File: config.mk
export PLATFORM = ihp-sg13g2
export DESIGN_NAME = buzzer_pattern_gen
export DESIGN_NICKNAME = d
export VERILOG_FILES = /design/src/rtl/buzzer_pkg.sv /design/src/rtl/buzzer_pattern_gen_tone_divider.sv /design/src/rtl/buzzer_pattern_gen.sv
export SDC_FILE = /design/constraint.sdc
export NUM_CORES = 1
export LEC_CHECK = 0
export BUFFER_PORTS_ARGS = -buffer_cell sg13g2_buf_2
export CORE_UTILIZATION = 55
export DETAILED_ROUTE_END_ITERATION = 10
export PLACE_DENSITY = 0.73
export SYNTH_ARGS = -nofsm -noshare
export SYNTH_HDL_FRONTEND = slang
export SYNTH_SLANG_ARGS = --single-unit
File: constraint.sdc
create_clock -name clk -period 1.9 [get_ports clk]
set_clock_uncertainty 0.15 [all_clocks]
set_input_delay 0.38 -clock clk [delete_from_list [all_inputs] [get_ports clk]]
set_output_delay 0.38 -clock clk [all_outputs]
set_load 0.005 [all_outputs]
File: src/rtl/buzzer_pkg.sv
// Shared types and per-pattern constants for the buzzer sequencer.
package buzzer_pkg;

   // Sequencer states
   typedef enum logic [1:0] {
      ST_IDLE = 2'd0,
      ST_TONE = 2'd1,
      ST_GAP  = 2'd2
   } state_t;

   // Pattern ids, numerically ordered by priority (higher value wins)
   typedef enum logic [1:0] {
      PAT_NONE = 2'd0,
      PAT_KEY  = 2'd1,
      PAT_OK   = 2'd2,
      PAT_FAIL = 2'd3
   } pat_t;

   localparam int UNITS_W = 3;

   // Number of tone beeps in a pattern
   function automatic logic [UNITS_W-1:0] pat_beeps(input pat_t p);
      case (p)
         PAT_KEY:  return 3'd1;
         PAT_OK:   return 3'd3;
         PAT_FAIL: return 3'd1;
         default:  return 3'd0;
      endcase
   endfunction

   // Length of each tone in units
   function automatic logic [UNITS_W-1:0] pat_tone_units(input pat_t p);
      case (p)
         PAT_KEY:  return 3'd1;
         PAT_OK:   return 3'd1;
         PAT_FAIL: return 3'd5;
         default:  return 3'd0;
      endcase
   endfunction

   // Length of the silent gap between beeps in units
   function automatic logic [UNITS_W-1:0] pat_gap_units(input pat_t p);
      case (p)
         PAT_OK:  return 3'd1;
         default: return 3'd0;
      endcase
   endfunction

   // Tone select: 1 = low tone, 0 = high tone
   function automatic logic pat_tone_lo(input pat_t p);
      case (p)
         PAT_FAIL: return 1'b1;
         default:  return 1'b0;
      endcase
   endfunction

   // Priority encoder for simultaneous event pulses
   function automatic pat_t pat_of_events(input logic fail, input logic ok, input logic key);
      pat_t p;
      if (fail) begin
         p = PAT_FAIL;
      end else if (ok) begin
         p = PAT_OK;
      end else if (key) begin
         p = PAT_KEY;
      end else begin
         p = PAT_NONE;
      end
      return p;
   endfunction

endpackage

File: src/rtl/buzzer_pattern_gen_tone_divider.sv
// Square-wave generator: restart forces the first (high) half-period,
// enable keeps toggling every 'half' cycles, otherwise the output is silent.
module tone_divider #(
   parameter int PH_W = 4
) (
   input  logic            clk,
   input  logic            rst,
   input  logic            enable,
   input  logic            restart,
   input  logic [PH_W-1:0] half,
   output logic            wave
);

   logic [PH_W-1:0] phase_r;
   logic            wave_r;

   // Phase counter and output level; restart wins over enable
   always_ff @(posedge clk or posedge rst) begin
      if (rst) begin
         phase_r <= {PH_W{1'b0}};
         wave_r  <= 1'b0;
      end else if (restart) begin
         phase_r <= {PH_W{1'b0}};
         wave_r  <= 1'b1;
      end else if (enable) begin
         if (phase_r == half - PH_W'(1)) begin
            phase_r <= {PH_W{1'b0}};
            wave_r  <= ~wave_r;
         end else begin
            phase_r <= phase_r + PH_W'(1);
         end
      end else begin
         phase_r <= {PH_W{1'b0}};
         wave_r  <= 1'b0;
      end
   end

   assign wave = wave_r;

endmodule

File: src/rtl/buzzer_pattern_gen.sv
// Event-driven buzzer sequencer: turns one-cycle game events into timed
// tone patterns, with higher-priority events pre-empting the current one.
module buzzer_pattern_gen
   import buzzer_pkg::*;
#(
   parameter int CLK_HZ     = 50_000_000,
   parameter int UNIT_MS    = 100,
   parameter int TONE_HI_HZ = 2000,
   parameter int TONE_LO_HZ = 1000
) (
   input  logic clk,
   input  logic RST,
   input  logic evt_key,
   input  logic evt_ok,
   input  logic evt_fail,
   output logic buzzer,
   output logic busy
);

   localparam int UNIT_CYC = CLK_HZ / 1000 * UNIT_MS;
   localparam int HALF_HI  = CLK_HZ / (2 * TONE_HI_HZ);
   localparam int HALF_LO  = CLK_HZ / (2 * TONE_LO_HZ);
   localparam int DUR_W    = $clog2(UNIT_CYC * 5 + 1);
   // Sized for the longer half-period so either tone fits
   localparam int HALF_MAX = (HALF_HI > HALF_LO) ? HALF_HI : HALF_LO;
   localparam int PH_W     = $clog2(HALF_MAX + 1);

   if (UNIT_CYC < 1) begin : g_bad_unit
      $error("buzzer_pattern_gen: UNIT_CYC must be >= 1");
   end
   if (HALF_HI < 1) begin : g_bad_half_hi
      $error("buzzer_pattern_gen: HALF_HI must be >= 1");
   end
   if (HALF_LO < 1) begin : g_bad_half_lo
      $error("buzzer_pattern_gen: HALF_LO must be >= 1");
   end

   // Last-cycle index of a segment lasting 'units' pattern units
   function automatic logic [DUR_W-1:0] seg_last(input logic [UNITS_W-1:0] units);
      return DUR_W'(units) * DUR_W'(UNIT_CYC) - DUR_W'(1);
   endfunction

   state_t              state_r;
   pat_t                pat_r;
   logic [UNITS_W-1:0]  beeps_left_r;
   logic [DUR_W-1:0]    dur_r;
   logic                busy_r;

   pat_t                req_s;
   pat_t                cur_pri_s;
   logic                seg_end_s;
   logic                ending_s;
   logic                accept_s;
   logic                restart_s;
   logic                enable_s;
   logic [PH_W-1:0]     half_s;
   logic                wave_s;

   // Event arbitration and divider control derived from the current segment
   always_comb begin
      req_s     = pat_of_events(evt_fail, evt_ok, evt_key);
      seg_end_s = (dur_r == {DUR_W{1'b0}});
      ending_s  = 1'b0;
      cur_pri_s = pat_r;
      if (state_r == ST_IDLE) begin
         ending_s = 1'b1;
      end else if ((state_r == ST_TONE) && seg_end_s && (beeps_left_r == 3'd0)) begin
         // Final cycle of the pattern: any event may follow without a dead cycle
         ending_s = 1'b1;
      end else begin
         ending_s = 1'b0;
      end
      if (ending_s) begin
         cur_pri_s = PAT_NONE;
      end else begin
         cur_pri_s = pat_r;
      end
      accept_s  = (req_s > cur_pri_s);
      restart_s = accept_s || ((state_r == ST_GAP) && seg_end_s);
      enable_s  = (state_r == ST_TONE) && !seg_end_s;
      if (pat_tone_lo(pat_r)) begin
         half_s = PH_W'(HALF_LO);
      end else begin
         half_s = PH_W'(HALF_HI);
      end
   end

   // Sequencer FSM: segment timing, beep bookkeeping and registered busy
   always_ff @(posedge clk or posedge RST) begin
      if (RST) begin
         state_r      <= ST_IDLE;
         pat_r        <= PAT_NONE;
         beeps_left_r <= 3'd0;
         dur_r        <= {DUR_W{1'b0}};
         busy_r       <= 1'b0;
      end else if (accept_s) begin
         state_r      <= ST_TONE;
         pat_r        <= req_s;
         beeps_left_r <= pat_beeps(req_s) - 3'd1;
         dur_r        <= seg_last(pat_tone_units(req_s));
         busy_r       <= 1'b1;
      end else begin
         case (state_r)
            ST_IDLE: begin
               busy_r <= 1'b0;
            end
            ST_TONE: begin
               if (seg_end_s) begin
                  if (beeps_left_r != 3'd0) begin
                     state_r <= ST_GAP;
                     dur_r   <= seg_last(pat_gap_units(pat_r));
                     busy_r  <= 1'b1;
                  end else begin
                     state_r <= ST_IDLE;
                     pat_r   <= PAT_NONE;
                     dur_r   <= {DUR_W{1'b0}};
                     busy_r  <= 1'b0;
                  end
               end else begin
                  dur_r <= dur_r - DUR_W'(1);
               end
            end
            ST_GAP: begin
               if (seg_end_s) begin
                  state_r      <= ST_TONE;
                  beeps_left_r <= beeps_left_r - 3'd1;
                  dur_r        <= seg_last(pat_tone_units(pat_r));
                  busy_r       <= 1'b1;
               end else begin
                  dur_r <= dur_r - DUR_W'(1);
               end
            end
            default: begin
               state_r      <= ST_IDLE;
               pat_r        <= PAT_NONE;
               beeps_left_r <= 3'd0;
               dur_r        <= {DUR_W{1'b0}};
               busy_r       <= 1'b0;
            end
         endcase
      end
   end

   tone_divider #(
      .PH_W(PH_W)
   ) u_tone (
      .clk     (clk),
      .rst     (RST),
      .enable  (enable_s),
      .restart (restart_s),
      .half    (half_s),
      .wave    (wave_s)
   );

   assign buzzer = wave_s;
   assign busy   = busy_r;

endmodule

==> metrics.md, run 1 <==
| Metric | Value |
|---|---|
| Worst hold margin | 0.1582 ns |
| TritonCTS clock tree | built |
| Ant diodes | 0 |
| Reg2reg setup slack | 0.12 ns |
| Starting DRT DRC Count | 270 |
| DR vias/cell | 6.739 |
| Initial antenna violation count | 0 |
| Slew HR | 79.46% |
| Top cells by area, synth | dfrbpq_1 44%, o21ai_1 8.6%, a21oi_1 5.4% |
| Max-fanout violation count | 0 |
| Crit path to | dur_r[13] |
| R2R depth | 8 |
| Most common cell on crit path | buf_1 |
| Max Cap Viol | 0 |
| Synth Net Count | 387 |
| Final Wtd Congestion | 0.4583 |
| ANT nets after route | 0 |
| Fmax | 0.5605 GHz |
| GRT overflow | 0 |
| Clock tree sinks | 49 |
| PortBufs | 6 |
| Total wire length | 10.47 mm |
| Metal4 Routed Length | 693 um |
| Count leader, synth | o21ai_1 |
| Wl on Metal2 | 5.253 mm |
| Fraction of layout cells with a size suffix above 1 | 7.094% |
| Critical Path Start Type | flop |
| Die area | 18240 sq um |
| First-pass GRT wire length | 17.31 mm |
| Htree depth | 3 |
| Initial Util | 56.39% |
| CP max FO | 8 |
| Clock root buffer master | buf_4 |
| Die Y | 135.1 um |
| Post-synth top area share | 43.60% |
| Worst-path cell chain | nor3_1, nand4_1, buf_1, buf_1, nor4_1, a21o_1, nor2b_2, a221oi_1 |
| Synth warn | 1 |
| Pre-antenna DRT Iters | 5 |
| Number of remaining DRC errors | 0 |
| Final setup violation count | 0 |
| Row cnt | 26 |
| Syn Inst Count | 382 |
| Max clock buf depth | 2 |
| Ports | 7 |
| Fin. Hold Viols | 0 |
| Final instance area | 5980 sq um |
| Avg WL per Cell | 23.96 um |
| Post-CTS Hold Buffers | 0 |
| Crit-path max cell delay | 0.23 ns |
| Synth Flop Type | dfrbpq_1 |
| RR Startpoint | dur_r[15] |
| Slowest-stage cell, CP | dfrbpq_1 |
| Hpwl dp | 7.819 mm |
| Seq/Total Area, Yosys | 43.60% |
| Post-DP Area | 5752 sq um |
| Kind of end point of the critical path | flop |
| Minimum clock period | 1.784 ns |
| CP Class | reg2reg |
| Synth-to-Final Area Change | 8.600% |
| Number of global-route vias before repair | 2907 |
| Synth top cells by count | 52 x o21ai_1, 49 x dfrbpq_1, 41 x nor2_1 |
| Synth Register Bits | 49 |
| Worst IR drop on VDD | 6253 uV |
| Largest net degree at the start of global routing | 9 |
| Worst setup path start | dur_r[15] |
| Fin crit share | 93.89% |
| NumNets Final | 437 |
| Skew-Pair Late Insertion Delay | 0.24 ns |
| Die W | 135.1 um |
| Via count | 2945 |
| Total power | 2.704 mW |
| Final Max Tran Viols | 0 |
| Post-Syn Area per Cell | 14.42 sq um |
| CTS buffer count | 9 |
| Power per cell area | 452.1 nW/um^2 |
| Synth Cell Area | 5507 sq um |
| Leak Pwr | 266.4 nW |
| GRT Resource Usage Total | 8.372% |
| Least-Margin Pin Slew | 0.5151 ns |
| HP Class | reg2reg |
| Metal3 routed WL | 4.479 mm |
| Status | complete, no violations |
| Synth cell types | 30 |
| Core area | 9765 sq um |
| Reg2reg end | dur_r[13] |
| Tapcell Cnt | 0 |
| Arrival time at the worst endpoint | 1.74 ns |
| Leading area contributor after synthesis | dfrbpq_1 |
| Critical Path RT | 1.86 ns |
| Clk slew on worst S/H paths | 0.05 ns |
-- cell usage in the layout (no fill, tap or decap) --
cell type / Yosys / layout
inv_1: 27 / 34
nand2_1: 33 / 33
nor3_2: 1 / 1
a21o_1: 4 / 4
buf_1: 12 / 40
nor2_2: 0 / 2
and2_1: 5 / 5
nand2b_1: 11 / 11
nor4_1: 14 / 13
xor2_1: 9 / 9
nand3_1: 7 / 7
nor2_1: 41 / 39
xnor2_1: 11 / 11
or3_1: 6 / 6
a221oi_1: 9 / 9
a22oi_1: 14 / 14
or2_1: 6 / 6
o21ai_1: 52 / 52
nand2_2: 1 / 1
or4_1: 1 / 1
nor2b_1: 4 / 4
buf_4: 3 / 9
nand4_1: 6 / 6
mux2_1: 4 / 4
nand3b_1: 2 / 2
nor3_1: 13 / 13
nor4_2: 0 / 1
nor2b_2: 1 / 1
dfrbpq_1: 49 / 49
and4_1: 1 / 1
buf_2: 2 / 16
a21oi_1: 33 / 33
-- registers in the layout (all words and copies together) (netlist names) --
name and cells:
state_r 2, beeps_left_r 3, dur_r 25, pat_r 2, u_tone.phase_r 15, u_tone.wave 1, busy 1
-- worst max-delay path: cells and delay by family, from the launching register on --
kind | cells | cell delay [ns]
AO/OA/AOI/OAI | 2 | 0.26
AND/OR/NAND/NOR | 4 | 0.71
flip-flops | 1 | 0.23
buffers and inverters | 2 | 0.31
-- per-layer routing --
layer	GRT usage [%]	share of wire, %
Metal5	0	0.44
Metal2	22.11	50
Metal3	12.27	43
Metal4	0.3114	6.6
-- where the power goes --
group          switching, mW  internal (mW)
clock                  0.243          0.186
combinational          0.305          0.232
sequential             0.126           1.61
-- stage by stage --
stage	instances	setup WS (ns)	setup TNS (ns)	utilization (%)
global placement	416	0.09401	0	58.90
CTS	432	0.05476	0	60.63
floorplan	382	0.3054	0	-
detailed placement	416	0.07357	0	58.90
finish	437	0.1160	0	61.24
global route	437	-0.003122	-0.003122	61.24
-- how the worst min path moves through the flow --
stage / slack [ns] / cells after the start / startpoint / to
after detailed placement: 0.15 / 2 / dur_r[19] / dur_r[19]
after floorplan: 0.12 / 1 / u_tone.phase_r[0] / u_tone.phase_r[0]
after global routing: 0.18 / 2 / dur_r[14] / dur_r[14]
final: 0.16 / 2 / dur_r[14] / dur_r[14]
after CTS: 0.16 / 2 / dur_r[19] / dur_r[19]
after global placement: 0.14 / 1 / u_tone.phase_r[0] / u_tone.phase_r[0]
-- what timing repair did --
item	4_1_cts	5_1_grt
setup endpoints to repair	0	27
setup buffers	0	5
resized for setup	0	4
-- layout make-up --
class	instances	area, sq um
Clock buffer	9	130.6
Timing Repair Buffer	56	435.5
Multi-Input combinational cell	289	2829
Inverter	27	147.0
Clock inverter	7	38.10
Fill cell	509	3785
Sequential cell	49	2400
-- logic make-up (layout without fill, tap and decap cells) --
| group | after synthesis | in the layout | share of synthesized area [%] |
|---|---|---|---|
| muxes | 4 | 4 | 1.318 |
| AOI/OAI and AO/OA | 112 | 112 | 20.06 |
| xor gates and xnor gates | 20 | 20 | 5.272 |
| buffers and inverters | 44 | 99 | 5.371 |
| DFF | 49 | 49 | 43.60 |
| and+or+nand+nor | 153 | 153 | 24.38 |
(Power assumes the default switching activity.)
==> inputs of run 2 (changes only) <==
ABC_AREA = 1   (was default)
==> run 2 against run 1 <==
  * Clock power about the same
  * Die area up 0.30%
  * Register-to-register slack worse by 0.30 ns
  * The flow now finishes with violations (negative setup slack)
  * Global-route usage increased by 0.055 points
  * Critical endpoint is now dur_r[6]
  * Largest power group unchanged
  * Combinational power grew 90%
==> metrics.md, run 2 <==
| Metric | Value |
|---|---|
| Ports | 7 |
| Ant diodes | 0 |
| Synth Cell Area | 5528 sq um |
| Flop pwr share | 54.1% |
| Final Max Tran Viols | 0 |
| Top cells by area, synth | dfrbpq_1 43%, nand2_1 17%, nor2_1 5.8% |
| Max clock buf depth | 2 |
| Fraction of layout cells with a size suffix above 1 | 18.11% |
| Die W | 135.3 um |
| Die Y | 135.3 um |
| CP Class | reg2reg |
| Largest register FFs | 25 |
| Hold path start | u_tone.phase_r[0] |
| Post-synth top area share | 43.42% |
| Switching Fraction | 28.42% |
| Post-CTS Hold Buffers | 0 |
| GRT Resource Usage Total | 8.427% |
| Failing checks | negative setup slack |
| Htree depth | 3 |
| R2R depth | 15 |
| Crit-path max cell delay | 0.19 ns |
| Fill cell count | 528 |
| Tapcell Cnt | 0 |
| NumNets Final | 530 |
| Total wire length | 10.43 mm |
| Synth-to-Final Area Change | 20.28% |
| DR vias/cell | 5.813 |
| RSZ-0062 raised after global routing | yes |
| Post-Syn Area per Cell | 12.92 sq um |
| Via count | 3081 |
| WP buf/inv | 2 |
| Commonest non-fill, non-tap cell in the layout | nand2_1 |
| Worst hold path depth | 1 |
| Core area | 9812 sq um |
| Register with the most flip-flops | dur_r |
| Synth top cells by count | 133 x nand2_1, 49 x dfrbpq_1, 47 x inv_1 |
| Number of remaining DRC errors | 0 |
| Largest regs | dur_r x25, u_tone.phase_r x15, beeps_left_r x3 |
| Synth cell types | 28 |
| Number of global-route vias before repair | 3046 |
| Clock power share | 13.5% |
| Final setup violation count | 47 |
| Final Wtd Congestion | 0.4723 |
| Initial Util | 56.34% |
| TritonCTS clock tree | built |
| CTS buffer count | 9 |
| Total power | 3.158 mW |
| Most frequent cells in the layout | 112 x nand2_1, 71 x buf_1, 52 x inv_1 |
| Clock tree sinks | 49 |
| Reg2reg end | dur_r[6] |
| Largest net degree at the start of global routing | 9 |
| Worst-path cell chain | nor2_2, nand4_1, nor3_2, nand4_1, nor3_2, nand3_1, nand2_2, a21oi_2, nand3b_1, buf_4, nand3_1, nor2_2, buf_8, nand2_2, nand3b_1 |
| Pre-antenna DRT Iters | 4 |
| Leak Pwr | 225.0 nW |
| ANT nets after route | 0 |
| Avg WL per Cell | 19.67 um |
| HP Class | reg2reg |
| Count leader, synth | nand2_1 |
| Arrival time at the worst endpoint | 2.03 ns |
| Critical Path Start Type | flop |
| Row cnt | 26 |
| Internal | 2.261 mW |
| Power per cell area | 474.9 nW/um^2 |
| Synth warn | 1 |
| Synth Net Count | 433 |
| Worst hold margin | 0.1314 ns |
| First-pass GRT wire length | 17.56 mm |
| GRT overflow | 0 |
| RR Startpoint | dur_r[1] |
| Syn Inst Count | 428 |
| Worst Hold Path EP | u_tone.phase_r[0] |
| Fmax | 0.4806 GHz |
| Fin. Hold Viols | 0 |
| Worst IR drop on VDD | 3983 uV |
| Leading area contributor after synthesis | dfrbpq_1 |
| Minimum clock period | 2.081 ns |
| Starting DRT DRC Count | 230 |
| Status | finished, violations left |
| Net Sw Power | 0.8974 mW |
| Seq/Total Area, Yosys | 43.42% |
| Fin crit share | 109.5% |
| Worst path top cell family by delay | simple AND/OR/NAND/NOR gates |
| Critical Path RT | 1.85 ns |
| Reg2reg setup slack | -0.18 ns |
| Least-Margin Pin Slew | 0.2691 ns |
| PortBufs | 6 |
| CP max FO | 8 |
| Slew HR | 89.27% |
| Clk slew on worst S/H paths | 0.05 ns |
| Pre-CTS setup slack | -0.06924 ns |
| Max-fanout violation count | 0 |
| Hpwl dp | 7.753 mm |
| Combinational group share of total power | 32.4% |
| Skew-Pair Late Insertion Delay | 0.23 ns |
| Max Cap Viol | 0 |
| Setup ws final | -0.1807 ns |
| Kind of end point of the critical path | flop |
| Synth Register Bits | 49 |
| Synth Flop Type | dfrbpq_1 |
| Slowest-stage cell, CP | dfrbpq_2 |
| Die area | 18300 sq um |
| Initial antenna violation count | 0 |
| Clock root buffer master | buf_4 |
[run 2: metal layers]
| metal | share of wire, % | global-route usage (%) | vias to the layer above | wire length (um) |
|---|---|---|---|---|
| Metal1 | - | - | 1610 | - |
| Metal2 | 52 | 21.54 | 1375 | 5399 |
| Metal3 | 43 | 13.06 | 96 | 4492 |
| Metal4 | 5.1 | 0.07758 | 0 | 534 |
| Metal5 | 0 | 0 | - | 0 |
[run 2: timing repair]
action | 4_1_cts | 5_1_grt
cloned | 0 | 0
pin swaps | 4 | 11
gates resized for setup | 34 | 24
setup endpoints to repair | 40 | 49
setup buffers | 22 | 6
[run 2: cell families (layout without fill, tap and decap cells)]
| family | Yosys count | count (layout) | share of synthesized area (%) |
|---|---|---|---|
| AO/OA/AOI/OAI | 50 | 50 | 8.466 |
| AND/OR/NAND/NOR | 262 | 262 | 38.96 |
| buffers and inverters | 61 | 163 | 7.581 |
| flip-flops | 49 | 49 | 43.42 |
| XOR/XNOR | 6 | 6 | 1.575 |
[run 2: worst register-to-register path, stage by stage (launching register included)]
cell and delay (ns):
dfrbpq_2 0.19, nor2_2 0.06, nand4_1 0.13, nor3_2 0.14, nand4_1 0.16, nor3_2 0.16
nand3_1 0.15, nand2_2 0.07, a21oi_2 0.07, nand3b_1 0.13, buf_4 0.11, nand3_1 0.07
nor2_2 0.13, buf_8 0.12, nand2_2 0.03, nand3b_1 0.08
[run 2: power by group through the flow]
stage                     combinational [mW]  clock, mW  sequential, mW
after floorplan                        0.596          0            1.70
after global placement                 0.801          0            1.72
after detailed placement               0.826          0            1.72
after CTS                              0.931      0.438            1.70
after global routing                    1.13      0.482            1.72
final                                   1.02      0.427            1.71
[run 2: layout make-up]
type | instances | area, sq um | share of cell area, %
Clock buffer | 9 | 130.6 | 1.965
Clock inverter | 7 | 38.10 | 0.5730
Inverter | 50 | 284.9 | 4.284
Multi-Input combinational cell | 318 | 2918 | 43.87
Sequential cell | 49 | 2404 | 36.15
Timing Repair Buffer | 97 | 874.5 | 13.15
[run 2: per-stage QoR]
step | TNS, ns | cells | util, % | instance area [sq um]
5_1_grt | -15.99 | 530 | 67.77 | 6650
2_1_floorplan | -4.050 | 428 | - | 5572
3_5_place_dp | -0.8900 | 487 | 61.30 | 6015
6_report | -6.028 | 530 | 67.77 | 6650
3_3_place_gp | -0.01377 | 487 | 61.30 | 6015
4_1_cts | -0.7598 | 525 | 66.35 | 6510
[run 2: worst max-delay path by stage]
stage                  start              end  slack [ns]  depth (start not counted)
detailed placement  dur_r[3]         dur_r[6]       -0.07                         15
floorplan           dur_r[0]  beeps_left_r[1]       -0.16                         16
finish              dur_r[1]         dur_r[6]       -0.18                         15
CTS                 dur_r[0]         dur_r[6]       -0.06                         15
global route        dur_r[1]         dur_r[6]       -0.39                         17
global placement    dur_r[3]        dur_r[15]      -0.008                         17
==> inputs of run 3 (changes only) <==
--- a/config.mk
+++ b/config.mk
@@ -11,2 +11,3 @@
 export DETAILED_ROUTE_END_ITERATION = 10
+export GPL_TIMING_DRIVEN = 0
 export PLACE_DENSITY = 0.73
--- a/constraint.sdc
+++ b/constraint.sdc
@@ -4,2 +4,2 @@
 set_output_delay 0.38 -clock clk [all_outputs]
-set_load 0.005 [all_outputs]
+set_load 0.05 [all_outputs]
==> run 3 against run 2 <==
  * The run still ends with negative setup slack unresolved
  * Total power up 9.5%
  * Die area is the same
  * Fmax is 8.2% lower
  * Global-route usage grew 1.1 points
  * Largest cell class unchanged
==> metrics.md, run 3 (synthesis results as in run 2) <==
| Metric | Value |
|---|---|
| Power per cell area | 494.8 nW/um^2 |
| Multi-input combinational cell area | 2983 sq um |
| Most frequent cells in the layout | 102 x nand2_1, 58 x buf_1, 51 x inv_1 |
| Synth-to-Final Area Change | 26.45% |
| First-pass GRT wire length | 19.61 mm |
| TNS Setup | -13.91 ns |
| Largest regs | dur_r x25, u_tone.phase_r x15, beeps_left_r x3 |
| R2R depth | 17 |
| Total wire length | 11.99 mm |
| HP Class | reg2reg |
| Fin. Hold Viols | 0 |
| TritonCTS clock tree | built |
| Ports | 7 |
| DR vias/cell | 6.084 |
| Sequential cell area | 2408 sq um |
| Leak Pwr | 222.9 nW |
| Final Wtd Congestion | 0.4679 |
| GRT overflow | 0 |
| Metal3 routed WL | 4.933 mm |
| Register with the most flip-flops | dur_r |
| Minimum clock period | 2.267 ns |
| Worst path depth | 17 |
| Fill cell count | 478 |
| Via count | 3200 |
| Pre-CTS setup slack | -0.8993 ns |
| Tapcell Cnt | 0 |
| Worst IR drop on VDD | 15570 uV |
| Pre-antenna DRT Iters | 4 |
| Die W | 135.3 um |
| Final Max Tran Viols | 0 |
| Status | finished, violations left |
| Htree depth | 3 |
| Most common cell on crit path | nand2_1 |
| Commonest non-fill, non-tap cell in the layout | nand2_1 |
| CP max FO | 4 |
| Failing checks | negative setup slack |
| Least-Margin Pin Slew | 0.2739 ns |
| Fmax | 0.4411 GHz |
| Hpwl dp | 7.571 mm |
| Arrival time at the worst endpoint | 2.24 ns |
| Worst hold path depth | 1 |
| Setup ws final | -0.3669 ns |
| Slew HR | 89.08% |
| Critical Path Start Type | flop |
| Clock tree sinks | 49 |
| Final setup violation count | 49 |
| Row cnt | 26 |
| Die area | 18300 sq um |
| Util after Layout | 71.25% |
| Clock root buffer master | buf_4 |
| Max Cap Viol | 0 |
| Number of global-route vias before repair | 3214 |
| Largest net degree at the start of global routing | 9 |
| Fin crit share | 119.3% |
| Ant diodes | 0 |
| Crit-path max cell delay | 0.20 ns |
| Max-fanout violation count | 0 |
| Kind of end point of the critical path | flop |
| Starting DRT DRC Count | 325 |
| Slowest-stage cell, CP | nand4_1 |
| RSZ-0062 raised after global routing | yes |
| Critical Path RT | 1.87 ns |
| Die Y | 135.3 um |
| PortBufs | 6 |
| Initial Util | 56.34% |
| Skew-Pair Late Insertion Delay | 0.24 ns |
| Metal4 Routed Length | 817 um |
| Avg WL per Cell | 22.79 um |
| ANT nets after route | 0 |
| Core area | 9812 sq um |
| CP Class | reg2reg |
| GRT Resource Usage Total | 9.481% |
| CTS buffer count | 9 |
| WP buf/inv | 2 |
| Wl on Metal2 | 6.218 mm |
| Initial antenna violation count | 0 |
| Fraction of layout cells with a size suffix above 1 | 23.95% |
| Max clock buf depth | 2 |
| Worst-path cell chain | nor2_2, nand4_1, nor3_2, buf_1, buf_1, nand2_2, nor2b_2, nand2b_1, nor4_2, nand3b_1, or2_1, nand2_1, nand2_1, nand4_1, nand2_1, nor2b_2, nand2_1 |
| Largest register FFs | 25 |
| Number of remaining DRC errors | 0 |
| NumNets Final | 526 |
| Clk slew on worst S/H paths | 0.05 ns |
| Worst path top cell family by delay | simple AND/OR/NAND/NOR gates |
## run 3: cell count changes in the layout (fill, tap and decap cells not counted), sizes merged
| cell | previous run | this run |
|---|---|---|
| buf | 106 | 102 |
## run 3: metal layers
metal	share of wire, %	global-route usage [%]	up-vias
Metal1	-	-	1601
Metal2	52	24.41	1468
Metal3	41	14.31	129
Metal4	6.8	0.4138	2
Metal5	0.14	0	-
## run 3: path summary, 6_finish.rpt
check	from	endpoint	slack, ns
max	dur_r[0]	dur_r[24]	-0.37
min	u_tone.phase_r[0]	u_tone.phase_r[0]	0.13
max reg2reg	dur_r[0]	dur_r[24]	-0.37
min reg2reg	u_tone.phase_r[0]	u_tone.phase_r[0]	0.13
max in group asynchronous	RST	u_tone.phase_r[7]	0.55
min in group asynchronous	RST	dur_r[22]	0.48
## run 3: timing repair
action                                 4_1_cts  5_1_grt
pin swaps                                   18       15
endpoints found under the hold margin        0        0
resized for setup                           90       25
hold buffers                                 0        0
setup buffers                               53       11
setup endpoints to repair                   49       49
## run 3: power by group
| group | switching (mW) | total, mW | internal (mW) |
|---|---|---|---|
| registers | 0.0951 | 1.71 | 1.62 |
| logic | 0.653 | 1.31 | 0.653 |
| clock network | 0.255 | 0.442 | 0.186 |
| total | 1.00 | 3.46 | 2.46 |
## run 3: cell type report
class / count / share of cell area (%)
clock inverter: 7 / 0.5450
timing repair buffer: 83 / 14.07
buffer: 10 / 2.362
clock buffer: 9 / 1.869
inverter: 50 / 4.049
sequential: 49 / 34.44
multi-input combinational: 318 / 42.67
## run 3: stage by stage
stage,area [sq um],std cells,power [mW],hold WS [ns]
3_3_place_gp,5626,434,2.501,0.1101
5_1_grt,6991,526,3.626,0.1491
2_1_floorplan,5572,428,2.334,0.09560
3_5_place_dp,5764,453,2.545,0.1085
4_1_cts,6809,517,3.319,0.1271
6_report,6991,526,3.459,0.1323
